--- config.mk ---
export PLATFORM = ihp-sg13g2
export DESIGN_NAME = mmio_io_hub
export DESIGN_NICKNAME = d
export VERILOG_FILES = /design/src/rtl/mmio_io_hub.sv
export SDC_FILE = /design/constraint.sdc
export NUM_CORES = 1
export LEC_CHECK = 0
export ABC_AREA = 0
export BUFFER_PORTS_ARGS = -buffer_cell sg13g2_buf_2
export CAP_MARGIN = 20
export CORE_ASPECT_RATIO = 1.75
export CORE_MARGIN = 20
export CORE_UTILIZATION = 55
export DETAILED_ROUTE_END_ITERATION = 10
export PLACE_DENSITY = 0.88
export SLEW_MARGIN = 25
export SYNTH_ARGS = -nofsm -noshare
export SYNTH_HDL_FRONTEND = slang
export SYNTH_SLANG_ARGS = --single-unit
--- constraint.sdc ---
create_clock -name clock -period 1.7 [get_ports clock]
set_input_delay 0.255 -clock clock [delete_from_list [all_inputs] [get_ports clock]]
set_output_delay 0.255 -clock clock [all_outputs]
set_load 0.02 [all_outputs]
--- src/rtl/mmio_io_hub.sv ---
// mmio_io_hub: memory-mapped I/O hub between the processor data port, data RAM,
// the PS2 key FIFO and the VGA output registers.
// Build option: define MMIO_SHADOW_EN to drive regs_out from frame-synchronous
// shadow registers; undefined drives regs_out straight from the working registers.
module mmio_io_hub #(
  parameter int unsigned ADDR_W     = 12,
  parameter int unsigned RAM_LIMIT  = 2000,
  parameter int unsigned MMIO_BASE  = 3000,
  parameter int unsigned NUM_REGS   = 4,
  parameter int unsigned REG_W      = 10,
  parameter int unsigned FIFO_DEPTH = 8
) (
  input  logic                      clock,
  input  logic                      resetn,
  input  logic [ADDR_W-1:0]         address,
  input  logic [31:0]               wdata,
  input  logic                      wren,
  input  logic [31:0]               ram_q,
  output logic                      ram_wren,
  output logic [31:0]               rdata,
  input  logic                      key_valid,
  input  logic [7:0]                key_data,
  input  logic                      frame_sync,
  output logic [NUM_REGS*REG_W-1:0] regs_out
);

  localparam int unsigned PTR_W        = (FIFO_DEPTH > 1) ? $clog2(FIFO_DEPTH) : 1;
  localparam int unsigned CNT_W        = PTR_W + 1;
  localparam int unsigned OFF_KEY_DATA = NUM_REGS;
  localparam int unsigned OFF_KEY_POP  = NUM_REGS + 1;
  localparam int unsigned OFF_STATUS   = NUM_REGS + 2;

  typedef enum logic [1:0] {
    RD_RAM  = 2'd0,
    RD_MMIO = 2'd1,
    RD_ZERO = 2'd2
  } rd_cls_e;

  // Address decode
  logic [31:0]         addr_ext_c;
  logic [31:0]         mmio_off_c;
  logic                is_ram_c;
  logic                in_mmio_c;
  logic [NUM_REGS-1:0] reg_we_c;
  logic                pop_req_c;
  logic                ovf_clr_c;

  // Working / output registers
  logic [REG_W-1:0] work [NUM_REGS];

  // Key FIFO state
  logic [7:0]       fifo_mem [FIFO_DEPTH];
  logic [PTR_W-1:0] rd_ptr;
  logic [PTR_W-1:0] wr_ptr;
  logic [CNT_W-1:0] count;
  logic             overflow;
  logic             key_prev;
  logic             push_q;
  logic [7:0]       push_data_q;
  logic             fifo_empty_c;
  logic             fifo_full_c;
  logic             pop_do_c;
  logic             push_do_c;

  // Read path
  rd_cls_e     rd_cls_c;
  rd_cls_e     rd_cls_q;
  logic [31:0] mmio_rd_c;
  logic [31:0] mmio_rd_q;

  // Upper write-data bits beyond REG_W are intentionally discarded
  logic unused_bits;

  // Classify the address and derive write strobes
  always_comb begin
    addr_ext_c = 32'(address);
    is_ram_c   = (addr_ext_c < RAM_LIMIT);
    in_mmio_c  = !is_ram_c && (addr_ext_c >= MMIO_BASE);
    mmio_off_c = addr_ext_c - MMIO_BASE;
    reg_we_c   = '0;
    for (int unsigned i = 0; i < NUM_REGS; i++) begin
      reg_we_c[i] = wren && in_mmio_c && (mmio_off_c == i);
    end
    pop_req_c = wren && in_mmio_c && (mmio_off_c == OFF_KEY_POP);
    ovf_clr_c = wren && in_mmio_c && (mmio_off_c == OFF_STATUS);
  end

  assign ram_wren = wren && is_ram_c;

  // Working registers, written by the processor
  always_ff @(posedge clock or negedge resetn) begin
    if (!resetn) begin
      for (int unsigned i = 0; i < NUM_REGS; i++) work[i] <= '0;
    end else begin
      for (int unsigned i = 0; i < NUM_REGS; i++) begin
        if (reg_we_c[i]) work[i] <= wdata[REG_W-1:0];
      end
    end
  end

`ifdef MMIO_SHADOW_EN
  logic             fs_meta;
  logic             fs_sync;
  logic             fs_prev;
  logic             frame_rise_c;
  logic [REG_W-1:0] shadow [NUM_REGS];

  // Two-flop synchronizer plus rising-edge detect on frame_sync
  always_ff @(posedge clock or negedge resetn) begin
    if (!resetn) begin
      fs_meta <= 1'b0;
      fs_sync <= 1'b0;
      fs_prev <= 1'b0;
    end else begin
      fs_meta <= frame_sync;
      fs_sync <= fs_meta;
      fs_prev <= fs_sync;
    end
  end

  assign frame_rise_c = fs_sync && !fs_prev;

  // Shadow copies snapshot the working registers once per frame
  always_ff @(posedge clock or negedge resetn) begin
    if (!resetn) begin
      for (int unsigned i = 0; i < NUM_REGS; i++) shadow[i] <= '0;
    end else if (frame_rise_c) begin
      for (int unsigned i = 0; i < NUM_REGS; i++) shadow[i] <= work[i];
    end
  end

  // Pack the shadow registers onto regs_out
  always_comb begin
    regs_out = '0;
    for (int unsigned i = 0; i < NUM_REGS; i++) begin
      regs_out[i*REG_W +: REG_W] = shadow[i];
    end
  end

  assign unused_bits = ^wdata;
`else
  // Pack the working registers onto regs_out
  always_comb begin
    regs_out = '0;
    for (int unsigned i = 0; i < NUM_REGS; i++) begin
      regs_out[i*REG_W +: REG_W] = work[i];
    end
  end

  assign unused_bits = ^{wdata, frame_sync};
`endif

  // Key edge detect; the byte is captured in the cycle the rise is seen
  always_ff @(posedge clock or negedge resetn) begin
    if (!resetn) begin
      key_prev    <= 1'b0;
      push_q      <= 1'b0;
      push_data_q <= '0;
    end else begin
      key_prev    <= key_valid;
      push_q      <= key_valid && !key_prev;
      push_data_q <= key_data;
    end
  end

  // FIFO push/pop qualification; a full FIFO still accepts a push when popped
  always_comb begin
    fifo_empty_c = (count == '0);
    fifo_full_c  = (count == CNT_W'(FIFO_DEPTH));
    pop_do_c     = pop_req_c && !fifo_empty_c;
    push_do_c    = push_q && (!fifo_full_c || pop_do_c);
  end

  // FIFO pointers, occupancy and sticky overflow
  always_ff @(posedge clock or negedge resetn) begin
    if (!resetn) begin
      rd_ptr   <= '0;
      wr_ptr   <= '0;
      count    <= '0;
      overflow <= 1'b0;
    end else begin
      if (push_do_c) wr_ptr <= wr_ptr + PTR_W'(1);
      if (pop_do_c)  rd_ptr <= rd_ptr + PTR_W'(1);
      if (push_do_c && !pop_do_c)      count <= count + CNT_W'(1);
      else if (pop_do_c && !push_do_c) count <= count - CNT_W'(1);
      if (push_q && !push_do_c)        overflow <= 1'b1;
      else if (ovf_clr_c)              overflow <= 1'b0;
    end
  end

  // FIFO storage; contents are meaningless outside the valid window
  always_ff @(posedge clock) begin
    if (push_do_c) fifo_mem[wr_ptr] <= push_data_q;
  end

  // MMIO read value for the presented address
  always_comb begin
    mmio_rd_c = '0;
    rd_cls_c  = RD_ZERO;
    if (is_ram_c) begin
      rd_cls_c = RD_RAM;
    end else if (in_mmio_c) begin
      rd_cls_c = RD_MMIO;
      for (int unsigned i = 0; i < NUM_REGS; i++) begin
        if (mmio_off_c == i) mmio_rd_c = 32'(work[i]);
      end
      if (mmio_off_c == OFF_KEY_DATA && !fifo_empty_c) begin
        mmio_rd_c = 32'(fifo_mem[rd_ptr]);
      end
      if (mmio_off_c == OFF_STATUS) begin
        mmio_rd_c = {16'd0, 1'b0, 7'(count), 5'd0, overflow, fifo_full_c, fifo_empty_c};
      end
    end
  end

  // Register the read class and value to line up with the RAM latency
  always_ff @(posedge clock or negedge resetn) begin
    if (!resetn) begin
      rd_cls_q  <= RD_RAM;
      mmio_rd_q <= '0;
    end else begin
      rd_cls_q  <= rd_cls_c;
      mmio_rd_q <= mmio_rd_c;
    end
  end

  // Return RAM data or the registered MMIO value
  always_comb begin
    rdata = '0;
    case (rd_cls_q)
      RD_RAM:  rdata = ram_q;
      RD_MMIO: rdata = mmio_rd_q;
      default: rdata = '0;
    endcase
  end

endmodule

==> results summary, run 1 <==
The run finished, with violations left. The final reports fail on fanout limit. The synthesized area is 0.0120 sq mm.

The leakage dissipation came out at 486 nW. For the worst setup path, the data required time is 1.44 ns. The number of antenna violations at the first check in global routing came out at 0.

Entering global routing, the biggest net connects 17 pins. The worst slack after detailed placement came out at 0.0797 ns. The clock net sink count is 139. The total number of H-tree levels is 5. The worst setup path is of the flop to output pin kind. The wire length on Metal3 came out at 10.3 mm. Each instance of the synthesized netlist takes up on average 23.4 sq um. The post-route fraction of the period consumed by the critical path came out at 91.1%.

The largest vdd supply drop is 0.00619 V. In the final layout, flip-flops and latches occupy 0.00681 sq mm. The synthesized design contains 139 register bits. At the pin with the least slew margin, the transition time is 0.391 ns. The number of search-and-repair iterations in the first detailed-routing pass is 4. The Metal4 layer wire length in the routed design came out at 1.21 mm. The cell count after synthesis is 512. For this run, the number of Yosys warnings is 1. The count of inserted tapcells is 0.

The largest driver fanout on the critical path came out at 8. Across the run, the number of max-cap violations was 0. The remaining routing DRC violations is 0. The worst path arrival time is 1.29 ns.

Buffers placed on the I/O ports in this run total 138. The total via count in the routed design is 4,840. The sum of routed wire length over all layers is 25.1 mm. Static timing analysis puts the maximum clock frequency at 0.646 GHz. The utilization after layout is 73.3%.

The tightest min-delay check is of the input port to flop type. The final count of hold timing violations came out at 0. Routability-driven placement finished with a final weighted congestion of 0.645. The power per standard cell area came out at 724 mW/mm^2. The y dimension of the die came out at 235 um. The floorplan step defined a die boundary enclosing 0.0356 sq mm.

The worst-case clock buffer depth came out at 3. The number of slew-limit violations in the final report was 0. Setup repair after global routing left no endpoint under its margin. The via count of the first global-routing pass is 4,891. The number of nets in the finished design came out at 867.

The area growth from synthesis to layout is 28.4%. The initial DRC count is 339. The worst clock skew on the final layout came out at 0.00960 ns. The number of inserted diodes came out at 0.

The number of vias per cell after detailed routing is 6.15. The die is 151 um wide. STA classifies the critical path startpoint as a flop. The worst setup slack after layout came out at 0.152 ns.

After clock tree synthesis, the clock-pin slew on the worst setup and hold paths is 0.02 ns. Dividing the detail-routed wire length by the instance count gives 31.9 um. Counting the fill cells in the layout gives 806. The estimated wirelength of the detail-placed design came out at 18.7 mm.

The clock reaches the later pin of the worst-skew pair after 0.37 ns. For this block, wires on Metal2 add up to 13.6 mm. The clock tree from TritonCTS is done.

The total grt overflow is 0. The number of max-fanout violations in the final report came out at 1. The number of nets still failing antenna checks after routing is 0. The first global-routing pass estimated 37.6 mm of wire. The number of failing setup endpoints in the final timing report came out at 0. After routing, the total negative slack on setup checks comes to 0 ns.

The CTS buffer count came out at 49. The worst slew margin relative to its limit is 84.4%. The kind of end point of the critical path is an output pin. The fraction of layout cells with a size suffix above 1 came out at 26.7%. The area of the multi-input gates came out at 0.00466 sq mm.

Counting I/O delays and the setup requirement, the final critical path takes 1.55 ns. The area of the core region came out at 0.0210 sq mm. The global-route usage over all layers came out at 9.61%. The count of boundary I/O pins is 162. The standard-cell row count is 50.

Sequential cells were found to cover 56.9% of the synthesized design area. Clock tree synthesis selected as its root buffer the cell sg13g2_buf_8. The initial cell density of the core is 57.1%. The count of different cell masters after synthesis came out at 30.
-- metal layers --
layer / share of wire [%] / GRT usage, %
Metal2: 54 / 26.6
Metal3: 41 / 13.3
Metal4: 4.8 / 0.377
Metal5: 0 / 0
-- worst max-delay path: stages (launching register included) --
cell             delay (ns)
sg13g2_dfrbpq_1        0.24
sg13g2_buf_1           0.15
sg13g2_buf_2           0.15
sg13g2_buf_2           0.13
sg13g2_nand2_1         0.06
sg13g2_a21oi_1         0.08
sg13g2_buf_2           0.12
-- cell usage after synthesis, drive strengths merged --
| cell type | number | area (sq um) |
|---|---|---|
| and4 | 2 | 29.0 |
| o21ai | 12 | 109 |
| nor4 | 5 | 76.2 |
| inv | 8 | 43.5 |
| nand2 | 29 | 210 |
| and3 | 2 | 25.4 |
| mux2 | 109 | 1980 |
| nand3 | 8 | 72.6 |
| a21oi | 27 | 256 |
| and2 | 28 | 254 |
| tiehi | 1 | 7.26 |
| nand2b | 17 | 154 |
| nor2b | 10 | 90.7 |
| dfrbpq | 139 | 6810 |
| xor2 | 1 | 14.5 |
| a21o | 2 | 25.4 |
| mux4 | 24 | 914 |
| nor3 | 10 | 98.0 |
| xnor2 | 7 | 102 |
| nand4 | 2 | 21.8 |
| buf | 45 | 443 |
| nor2 | 13 | 94.3 |
| or4 | 3 | 43.5 |
| a22oi | 8 | 86.8 |
-- metrics by stage --
stage	power [mW]	std cells	instance area [sq um]	hold WS [ns]
floorplan	6.76	575	12400	0.214
global placement	7.02	718	13600	0.221
detailed placement	7.14	718	13600	0.230
CTS	11.1	787	15300	0.0731
global route	11.4	787	15400	0.0682
finish	11.1	787	15400	0.0950
-- state kept, by name, summed over array words and instances, names as in the netlist --
register,count
wr_ptr,3
count,4
push_data_q,8
rd_ptr,3
regs_out,40
fifo_mem,64
rd_cls_q,2
mmio_rd_q,12
push_q,1
overflow,1
key_prev,1
-- report_power, final --
group | internal, mW | switching (mW)
clock | 2.80 | 1.15
combinational | 0.770 | 0.500
sequential | 5.55 | 0.347
-- cells by family after synthesis --
kind of cell	share of synthesized area [%]
xor+xnor	0.971
other cells	0.0607
mux	24.2
simple gates	9.79
flops	56.9
compound gates	3.99
buf+inv	4.07
-- layout by cell type (no fill, tap or decap) --
master | netlist | layout
sg13g2_tiehi | 1 | 64
sg13g2_buf_4 | 2 | 1
sg13g2_and3_1 | 2 | 2
sg13g2_nor4_1 | 3 | 3
sg13g2_a21o_1 | 2 | 2
sg13g2_nand2_1 | 29 | 29
sg13g2_o21ai_1 | 12 | 12
sg13g2_or4_1 | 3 | 3
sg13g2_a21oi_1 | 25 | 25
sg13g2_dlygate4sd3_1 | 0 | 9
sg13g2_xor2_1 | 1 | 1
sg13g2_mux2_1 | 109 | 109
sg13g2_buf_16 | 0 | 16
sg13g2_a22oi_1 | 8 | 8
sg13g2_xnor2_1 | 7 | 7
sg13g2_buf_2 | 11 | 153
sg13g2_nand4_1 | 2 | 2
sg13g2_nor2_1 | 13 | 12
sg13g2_and2_1 | 28 | 28
sg13g2_nand2b_1 | 17 | 17
sg13g2_a21oi_2 | 2 | 2
sg13g2_nor2_2 | 0 | 1
sg13g2_mux4_1 | 24 | 24
sg13g2_dfrbpq_1 | 139 | 139
sg13g2_nor2b_1 | 10 | 10
sg13g2_nand3_1 | 8 | 8
sg13g2_buf_1 | 27 | 33
sg13g2_and4_1 | 2 | 2
sg13g2_nor3_1 | 9 | 9
sg13g2_buf_8 | 5 | 34
sg13g2_nor4_2 | 2 | 2
sg13g2_inv_1 | 8 | 19
sg13g2_nor3_2 | 1 | 1
-- area by class of cell --
cell class,instances,share of cell area [%]
Clock buffer,49,9.80
Clock inverter,11,0.390
Inverter,8,0.284
Multi-Input combinational cell,319,30.3
Sequential cell,139,44.4
Tie cell,64,3.03
Timing Repair Buffer,197,11.8
-- path summary, 6_finish.rpt --
path / startpoint / end / slack [ns] / cells after the start
max reg2reg: count[1] / fifo_mem[1][7] / 0.19 / 5
min: address[11] / rd_cls_q[0] / 0.1 / 2
min in group asynchronous: resetn / push_data_q[5] / 0.16 / 1
max: rd_cls_q[0] / rdata[6] / 0.15 / 6
max in group asynchronous: resetn / regs_out[7] / 0.96 / 4
min reg2reg: key_prev / push_q / 0.23 / 1
-- repair_timing --
action / 4_1_cts / 5_1_grt
hold endpoints to repair: 9 / 0
setup buffers: 0 / 0
resized for setup: 0 / 3
setup endpoints to repair: 0 / 12
hold buffers: 9 / 0
(Power assumes the default switching activity.)
==> inputs of run 2 (changes only) <==
Settings changed: CORE_UTILIZATION 55 to 50, PLACE_DENSITY 0.88 to 0.8.
==> run 2 against run 1 <==
Against the previous run: the run still ends with fanout limit unresolved; combinational power about the same; setup slack better by 0.014 ns; die area up 7.8%; register-to-register slack better by 0.05 ns; maximum frequency up 0.92%; first-iteration DRC count down 17%; critical path depth down 1; clock skew down 0.0016 ns; sequential cell count unchanged; non-clock buffer count up 6; critical path type unchanged.
==> results summary, run 2 (synthesized netlist as in run 1, its figures left out) <==
The post-route fraction of the period consumed by the critical path came out at 90.3% (-0.83 points). The count of inserted tapcells is 0 (unchanged). The final reports fail on fanout limit.

The remaining routing DRC violations came out at 0 (unchanged). The worst path arrival time is 1.28 ns (about the same). The flow ran to the end, but the final reports show violations.

In the layout the commonest cells are sg13g2_buf_2 (153), sg13g2_dfrbpq_1 (139), sg13g2_mux2_1 (109). The clock network latency to the later pin of the worst-skew pair is 0.37 ns (about the same). The number of search-and-repair iterations in the first detailed-routing pass is 4 (unchanged). The estimated wirelength of the detail-placed design was 19.4 mm (+3.7%). The worst hold-check slack is 0.106 ns (+0.0110 ns). The number of max-fanout violations in the final report came out at 1 (unchanged). The die boundary width came to 157 um (+3.6%).

The summed area of non-filler cells in the final layout is 0.0154 sq mm (+0.50%). The combinational share of power was 11.2% (-0.2 points). The number of buffers inserted to repair setup after CTS is 0 (unchanged).

The maximum number of pins on one net before global-route repair came out at 17 (unchanged). The total via count in the routed design came out at 4,788 (-1.1%). The y dimension of the die is 245 um (+4.0%). The area of placed instances is 0.0137 sq mm (+0.59%). The CTS root buffer is sg13g2_buf_8. The number of nets in the finished design is 873 (+0.69%). Counting flops per register, the top entry is fifo_mem.

The floorplan die area is 0.0384 sq mm (+7.8%). The total grt overflow came to 0 (unchanged). The internal power of the cells came out at 9.12 mW (about the same).

The critical path is of the flop to output pin type. The area of the core region was 0.0234 sq mm (+12%). The global-route usage over all layers is 9.02% (-0.59 points). The final count of hold timing violations is 0 (unchanged). The measured slew at the worst slew-check pin came out at 0.416 ns (+0.0249 ns). The standard-cell row count came out at 53 (+6.0%). STA classifies the critical path endpoint as an output pin.

The routed length per placed instance came out at 32.4 um (+1.5%). The initial cell density of the core was 51.2% (-5.9 points). The cell count after placement came out at 724 (+0.84%). The worst slew margin relative to its limit is 83.4% (-0.99 points). The number of inserted diodes came out at 0 (unchanged).

The switching power share of the total was 18.0% (about the same). The number of failing setup endpoints in the final timing report is 0 (unchanged). The number of antenna violations at the first check in global routing is 0 (unchanged). The number of vias per cell after detailed routing came out at 6.04 (-1.8%). The fraction of layout cells with a size suffix above 1 is 26.7% (+0.050 points). The minimum clock period after layout is 1.53 ns (-0.0140 ns). The number of nets still failing antenna checks after routing is 0 (unchanged). The wire length on Metal3 was 10.7 mm (+4.0%). The count of maximum capacitance violations is 0 (unchanged). The number of buffers added on ports came to 138 (unchanged). The leakage dissipation came out at 633 nW (+30%). The CTS buffer count came to 49 (unchanged). In this run the worst hold path is classified as input port to flop.

The register clock-pin slew on the reported worst setup and hold paths is 0.02 ns (about the same). The net switching power figure came out at 2.00 mW (+0.14%). The maximum frequency from static timing analysis is 0.652 GHz (+0.92%). The via count of the first global-routing pass came out at 4,897 (+0.12%). The relative contribution of the clock network to total power is 35.8% (+0.2 points). The post-layout total power came out at 11.1 mW (about the same). The total number of H-tree levels came to 5 (unchanged). The data required time of the critical path came out at 1.44 ns (about the same).

The worst-case clock buffer depth came out at 3 (unchanged). The largest driver fanout on the critical path came to 8 (unchanged). The Metal4 layer wire length in the routed design was 683 um (-43%). The worst clock skew on the final layout came out at 0.00802 ns (-0.00158 ns). The power per standard cell area is 721 mW/mm^2 (-0.43%). The weighted congestion at the end of routability-driven global placement was 0.531 (-18%). The initial DRC count came out at 282 (-17%). The sequential share of power came out at 53.0% (about the same).

The sum of routed wire length over all layers came out at 25.7 mm (+2.3%). The final instance count without filler cells is 793 (+0.76%). The area growth from synthesis to layout is 29.0%. The accumulated negative setup slack came out at 0 ns (unchanged).

Setup repair after global routing left no endpoint under its margin. The number of slew-limit violations in the final report is 0 (unchanged). The largest vdd supply drop came out at 0.00996 V (+61%). Leaving out fill and tap cells, the most frequent cell in the layout is sg13g2_buf_2. The flip-flop count of the largest register, all copies and words added is 64 (unchanged). The clock net sink count is 139 (unchanged). The worst setup path is launched from a flop. The wire length the detailed router placed on Metal2 came out at 14.3 mm (+5.0%). The count of boundary I/O pins came out at 162 (unchanged). The wire length of the first global-routing pass came to 37.9 mm (+0.80%).

TritonCTS built the clock tree.
run 2: changes by cell type in the layout (fill, tap and decap cells not counted), sizes merged:
| cell | previous run | this run |
|---|---|---|
| buf | 237 | 243 |
run 2: metal layers:
metal	vias up	track usage, %	share of wire, %
Metal1	2436	-	-
Metal2	2266	24.5	56
Metal3	86	12.6	42
Metal4	0	0.286	2.7
Metal5	-	0	0
run 2: repair_timing:
item                                    in CTS  in global routing
hold buffers                                 9                  0
endpoints found under the hold margin        9                  0
gates resized for setup                      0                  1
endpoints found under the setup margin       0                  8
run 2: worst paths after layout:
kind / start / to / slack [ns] / cells past startpoint
setup reg to reg: count[1] / fifo_mem[5][2] / 0.24 / 6
max in group asynchronous: resetn / regs_out[14] / 1.05 / 3
min in group asynchronous: resetn / push_data_q[6] / 0.15 / 1
hold reg to reg: key_prev / push_q / 0.23 / 1
hold / removal: wdata[2] / regs_out[12] / 0.11 / 2
setup / recovery: rd_cls_q[0] / rdata[22] / 0.17 / 5
run 2: critical path, cell delays in order (launching register included):
cell	delay (ns)
sg13g2_dfrbpq_1	0.23
sg13g2_nor2_2	0.14
sg13g2_buf_2	0.15
sg13g2_buf_1	0.16
sg13g2_and2_1	0.13
sg13g2_buf_2	0.11
run 2: final cells by class:
cell class | instances | area [sq um]
Multi-Input combinational cell | 319 | 4660
Sequential cell | 139 | 6810
Fill cell | 1018 | 7940
Clock inverter | 11 | 59.9
Inverter | 8 | 43.5
Clock buffer | 49 | 1500
Tie cell | 64 | 464
Timing Repair Buffer | 203 | 1890
run 2: stage by stage:
step | util [%] | setup slack, ns
final | 66.0 | 0.166
after global routing | 66.0 | 0.0619
after CTS | 66.0 | 0.0871
after detailed placement | 58.7 | 0.0902
after global placement | 58.7 | 0.149
after floorplan | - | 0.322
run 2: power groups by stage:
stage	clock [mW]	combinational, mW	sequential (mW)
after floorplan	0	1.00	5.75
after global placement	0	1.16	5.88
after detailed placement	0	1.21	5.92
after CTS	4.01	1.25	5.90
after global routing	4.17	1.35	5.96
final	3.98	1.25	5.90
==> inputs of run 3 (changes only) <==
Settings changed: RECOVER_POWER set to 50, TNS_END_PERCENT set to 20.
==> run 3 against run 2 <==
Against the previous run: the flow still finishes with violations (fanout limit); hold slack got worse by 0.0011 ns; utilization fell by 0.51 points; global-route usage did not move; power barely moved; largest power group unchanged; highest routed layer unchanged.
==> results summary, run 3 (synthesized netlist as in run 1, its figures left out) <==
The cell type with the highest occurrence count on the critical path is sg13g2_buf_2. The switching power share of the total came to 18.0% (+0.035 points). The largest individual stage delay along the critical path comes from the cell sg13g2_dfrbpq_1. The measured slew at the worst slew-check pin came out at 0.409 ns (-0.00685 ns).

The number of max-fanout violations in the final report is 1 (unchanged). The largest driver fanout on the critical path is 8 (unchanged). The routed length per placed instance came out at 32.3 um (-0.16%).

The count of inserted tapcells is 0 (unchanged). The worst path arrival time came out at 1.27 ns (about the same). The standard-cell row count came to 53 (unchanged). The initial cell density of the core came out at 51.2% (unchanged). The tree is rooted in a sg13g2_buf_8. The flip-flop count of the largest register, all copies and words added is 64 (unchanged). The y dimension of the die is 245 um (unchanged). The utilization after layout was 65.5% (-0.51 points). The count of maximum capacitance violations is 0 (unchanged).

The most frequent standard cell in the layout excluding fill and tap cells is sg13g2_dfrbpq_1. The number of nets in the finished design came out at 873 (unchanged). The register area came out at 0.00681 sq mm (unchanged). The timing endpoint of the critical path is rdata[22]. The sum of routed wire length over all layers was 25.6 mm (-0.16%). The count of boundary I/O pins came to 162 (unchanged).

The accumulated negative setup slack is 0 ns (unchanged). The global-route usage over all layers is 9.02% (unchanged). The relative contribution of the clock network to total power came to 35.8% (about the same). The number of slew-limit violations in the final report is 0 (unchanged).

The worst register-to-register path ends at fifo_mem[5][2]. The number of nets still failing antenna checks after routing is 0 (unchanged). The worst slew margin relative to its limit is 83.7% (+0.27 points). Compared with the post-synthesis result, the final layout area differs by 28.0%. Leaving out fill and tap cells, the most frequent cells in the layout are sg13g2_dfrbpq_1 (139), sg13g2_mux2_1 (109), sg13g2_buf_2 (109).

The worst setup slack after layout came to 0.173 ns (+0.00728 ns). The die boundary width came out at 157 um (unchanged). The number of buffers added on ports is 138 (unchanged). The Metal4 layer wire length in the routed design came out at 762 um (+12%).

The number of vias per cell after detailed routing came out at 6.10 (+1.0%). The number of inserted diodes came out at 0 (unchanged). The net switching power figure is 2.01 mW (+0.20%). The final-layout fill cell count came out at 1,044 (+2.6%). The area of the core region is 0.0234 sq mm (unchanged).

The fraction of layout cells with a size suffix above 1 came out at 20.8% (-5.9 points). The checks that failed: fanout limit. The critical path starts at rd_cls_q[0]. The area of the multi-input gates is 0.00466 sq mm (unchanged).

The number of search-and-repair iterations in the first detailed-routing pass is 4 (unchanged). The clock network latency to the later pin of the worst-skew pair came out at 0.37 ns (about the same). After detailed routing, no signal wire sits above Metal4.

The power per standard cell area came out at 727 mW/mm^2 (+0.79%). The data required time of the critical path came out at 1.44 ns (about the same). The sequential share of power is 53.0% (about the same). The weighted congestion at the end of routability-driven global placement was 0.531 (unchanged).

The number of antenna violations at the first check in global routing is 0 (unchanged). The maximum frequency from static timing analysis was 0.655 GHz (+0.48%). The maximum number of pins on one net before global-route repair is 17 (unchanged). The via count of the first global-routing pass is 4,897 (unchanged). The remaining routing DRC violations is 0 (unchanged). The worst-case clock buffer depth came out at 3 (unchanged).

The floorplan die area is 0.0384 sq mm (unchanged). The category of the most critical setup path is flop to output pin. The number of buffers inserted to repair setup after CTS is 0 (unchanged). The worst clock skew on the final layout is 0.00834 ns (+0.000325 ns). The total grt overflow is 0 (unchanged).

The largest vdd supply drop is 0.00995 V (-0.13%). The leakage dissipation came to 633 nW (about the same). The total via count in the routed design is 4,838 (+1.0%). The worst setup path is captured at an output pin. Traced cell by cell, the critical path runs through nor2_2 > buf_2 > buf_1 > and2_1 > buf_2. The wire length the detailed router placed on Metal2 was 14.2 mm (-1.0%). STA classifies the critical path startpoint as a flop. The combinational share of power was 11.2% (about the same).

The number of failing setup endpoints in the final timing report is 0 (unchanged). The total number of H-tree levels came out at 5 (unchanged). The estimated wirelength of the detail-placed design is 19.4 mm (unchanged).

The initial DRC count is 244 (-13%). The internal power of the cells was 9.12 mW (about the same). The post-route fraction of the period consumed by the critical path came out at 89.8% (-0.43 points).

The register clock-pin slew on the reported worst setup and hold paths is 0.02 ns (about the same). The run finished, with violations left. TritonCTS built the clock tree. The wire length on Metal3 was 10.7 mm (+0.25%). The CTS buffer count came to 49 (unchanged).

Setup repair after global routing left no endpoint under its margin. The summed area of non-filler cells in the final layout came out at 0.0153 sq mm (-0.78%). The reg2reg setup slack came out at 0.24 ns (about the same). The worst slack after detailed placement came to 0.0902 ns (unchanged). The wire length of the first global-routing pass came out at 37.9 mm (unchanged). The cell count of the worst reg-to-reg path is 6 (unchanged). The minimum clock period after layout came out at 1.53 ns (-0.00728 ns). The startpoint identified for the worst register-to-register timing path is count[1]. The final count of hold timing violations came out at 0 (unchanged). The largest incremental delay on the critical path came out at 0.22 ns (about the same). Ranked by flip-flop count, first place goes to fifo_mem. The worst hold path belongs to the class input port to flop. The area of placed instances is 0.0137 sq mm (unchanged).

The clock net sink count is 139 (unchanged).
[run 3: changes by cell type in the layout (fill, tap and decap cells not counted)]
cell,previous run,this run
sg13g2_buf_1,37,84
sg13g2_buf_2,153,109
sg13g2_buf_4,1,0
sg13g2_buf_8,36,34
[run 3: layer usage]
metal   vias up  GRT usage (%)
Metal5        -              0
Metal4        0          0.286
Metal3      111           12.6
Metal2     2291           24.5
Metal1     2436              -
[run 3: critical path: cells and delay by family (launching register included)]
kind,cells,cell delay [ns]
simple gates,2,0.27
flops,1,0.22
buf+inv,3,0.42
[run 3: timing repair]
| action | 4_1_cts | 5_1_grt |
|---|---|---|
| resized for setup | 0 | 1 |
| hold buffers | 9 | 0 |
| endpoints found under the setup margin | 0 | 8 |
| endpoints found under the hold margin | 9 | 0 |
[run 3: how the worst min path moves through the flow]
stage,from,endpoint,slack (ns),cells past startpoint
finish,wdata[2],regs_out[12],0.10,2
global route,wdata[6],regs_out[16],0.07,2
CTS,wdata[6],regs_out[6],0.08,2
detailed placement,key_prev,push_q,0.22,1
global placement,key_prev,push_q,0.22,1
floorplan,key_prev,push_q,0.21,1
[run 3: final cells by class]
cell class	instances	share of cell area, %
clock buffer	49	9.82
timing repair buffer	203	11.6
inverter	8	0.284
sequential	139	44.5
clock inverter	11	0.391
tie	64	3.03
multi-input combinational	319	30.4
[run 3: power by group through the flow]
stage,sequential (mW),combinational [mW],clock (mW)
final,5.90,1.25,3.98
after global placement,5.88,1.16,0
after CTS,5.90,1.25,4.01
after detailed placement,5.92,1.21,0
after global routing,5.96,1.35,4.17
after floorplan,5.75,1.00,0
[run 3: through the flow]
stage,hold slack [ns],std cells,total power [mW]
6_report,0.105,793,11.1
4_1_cts,0.0843,793,11.2
5_1_grt,0.0746,793,11.5
3_5_place_dp,0.221,724,7.14
2_1_floorplan,0.214,575,6.76
3_3_place_gp,0.220,724,7.03
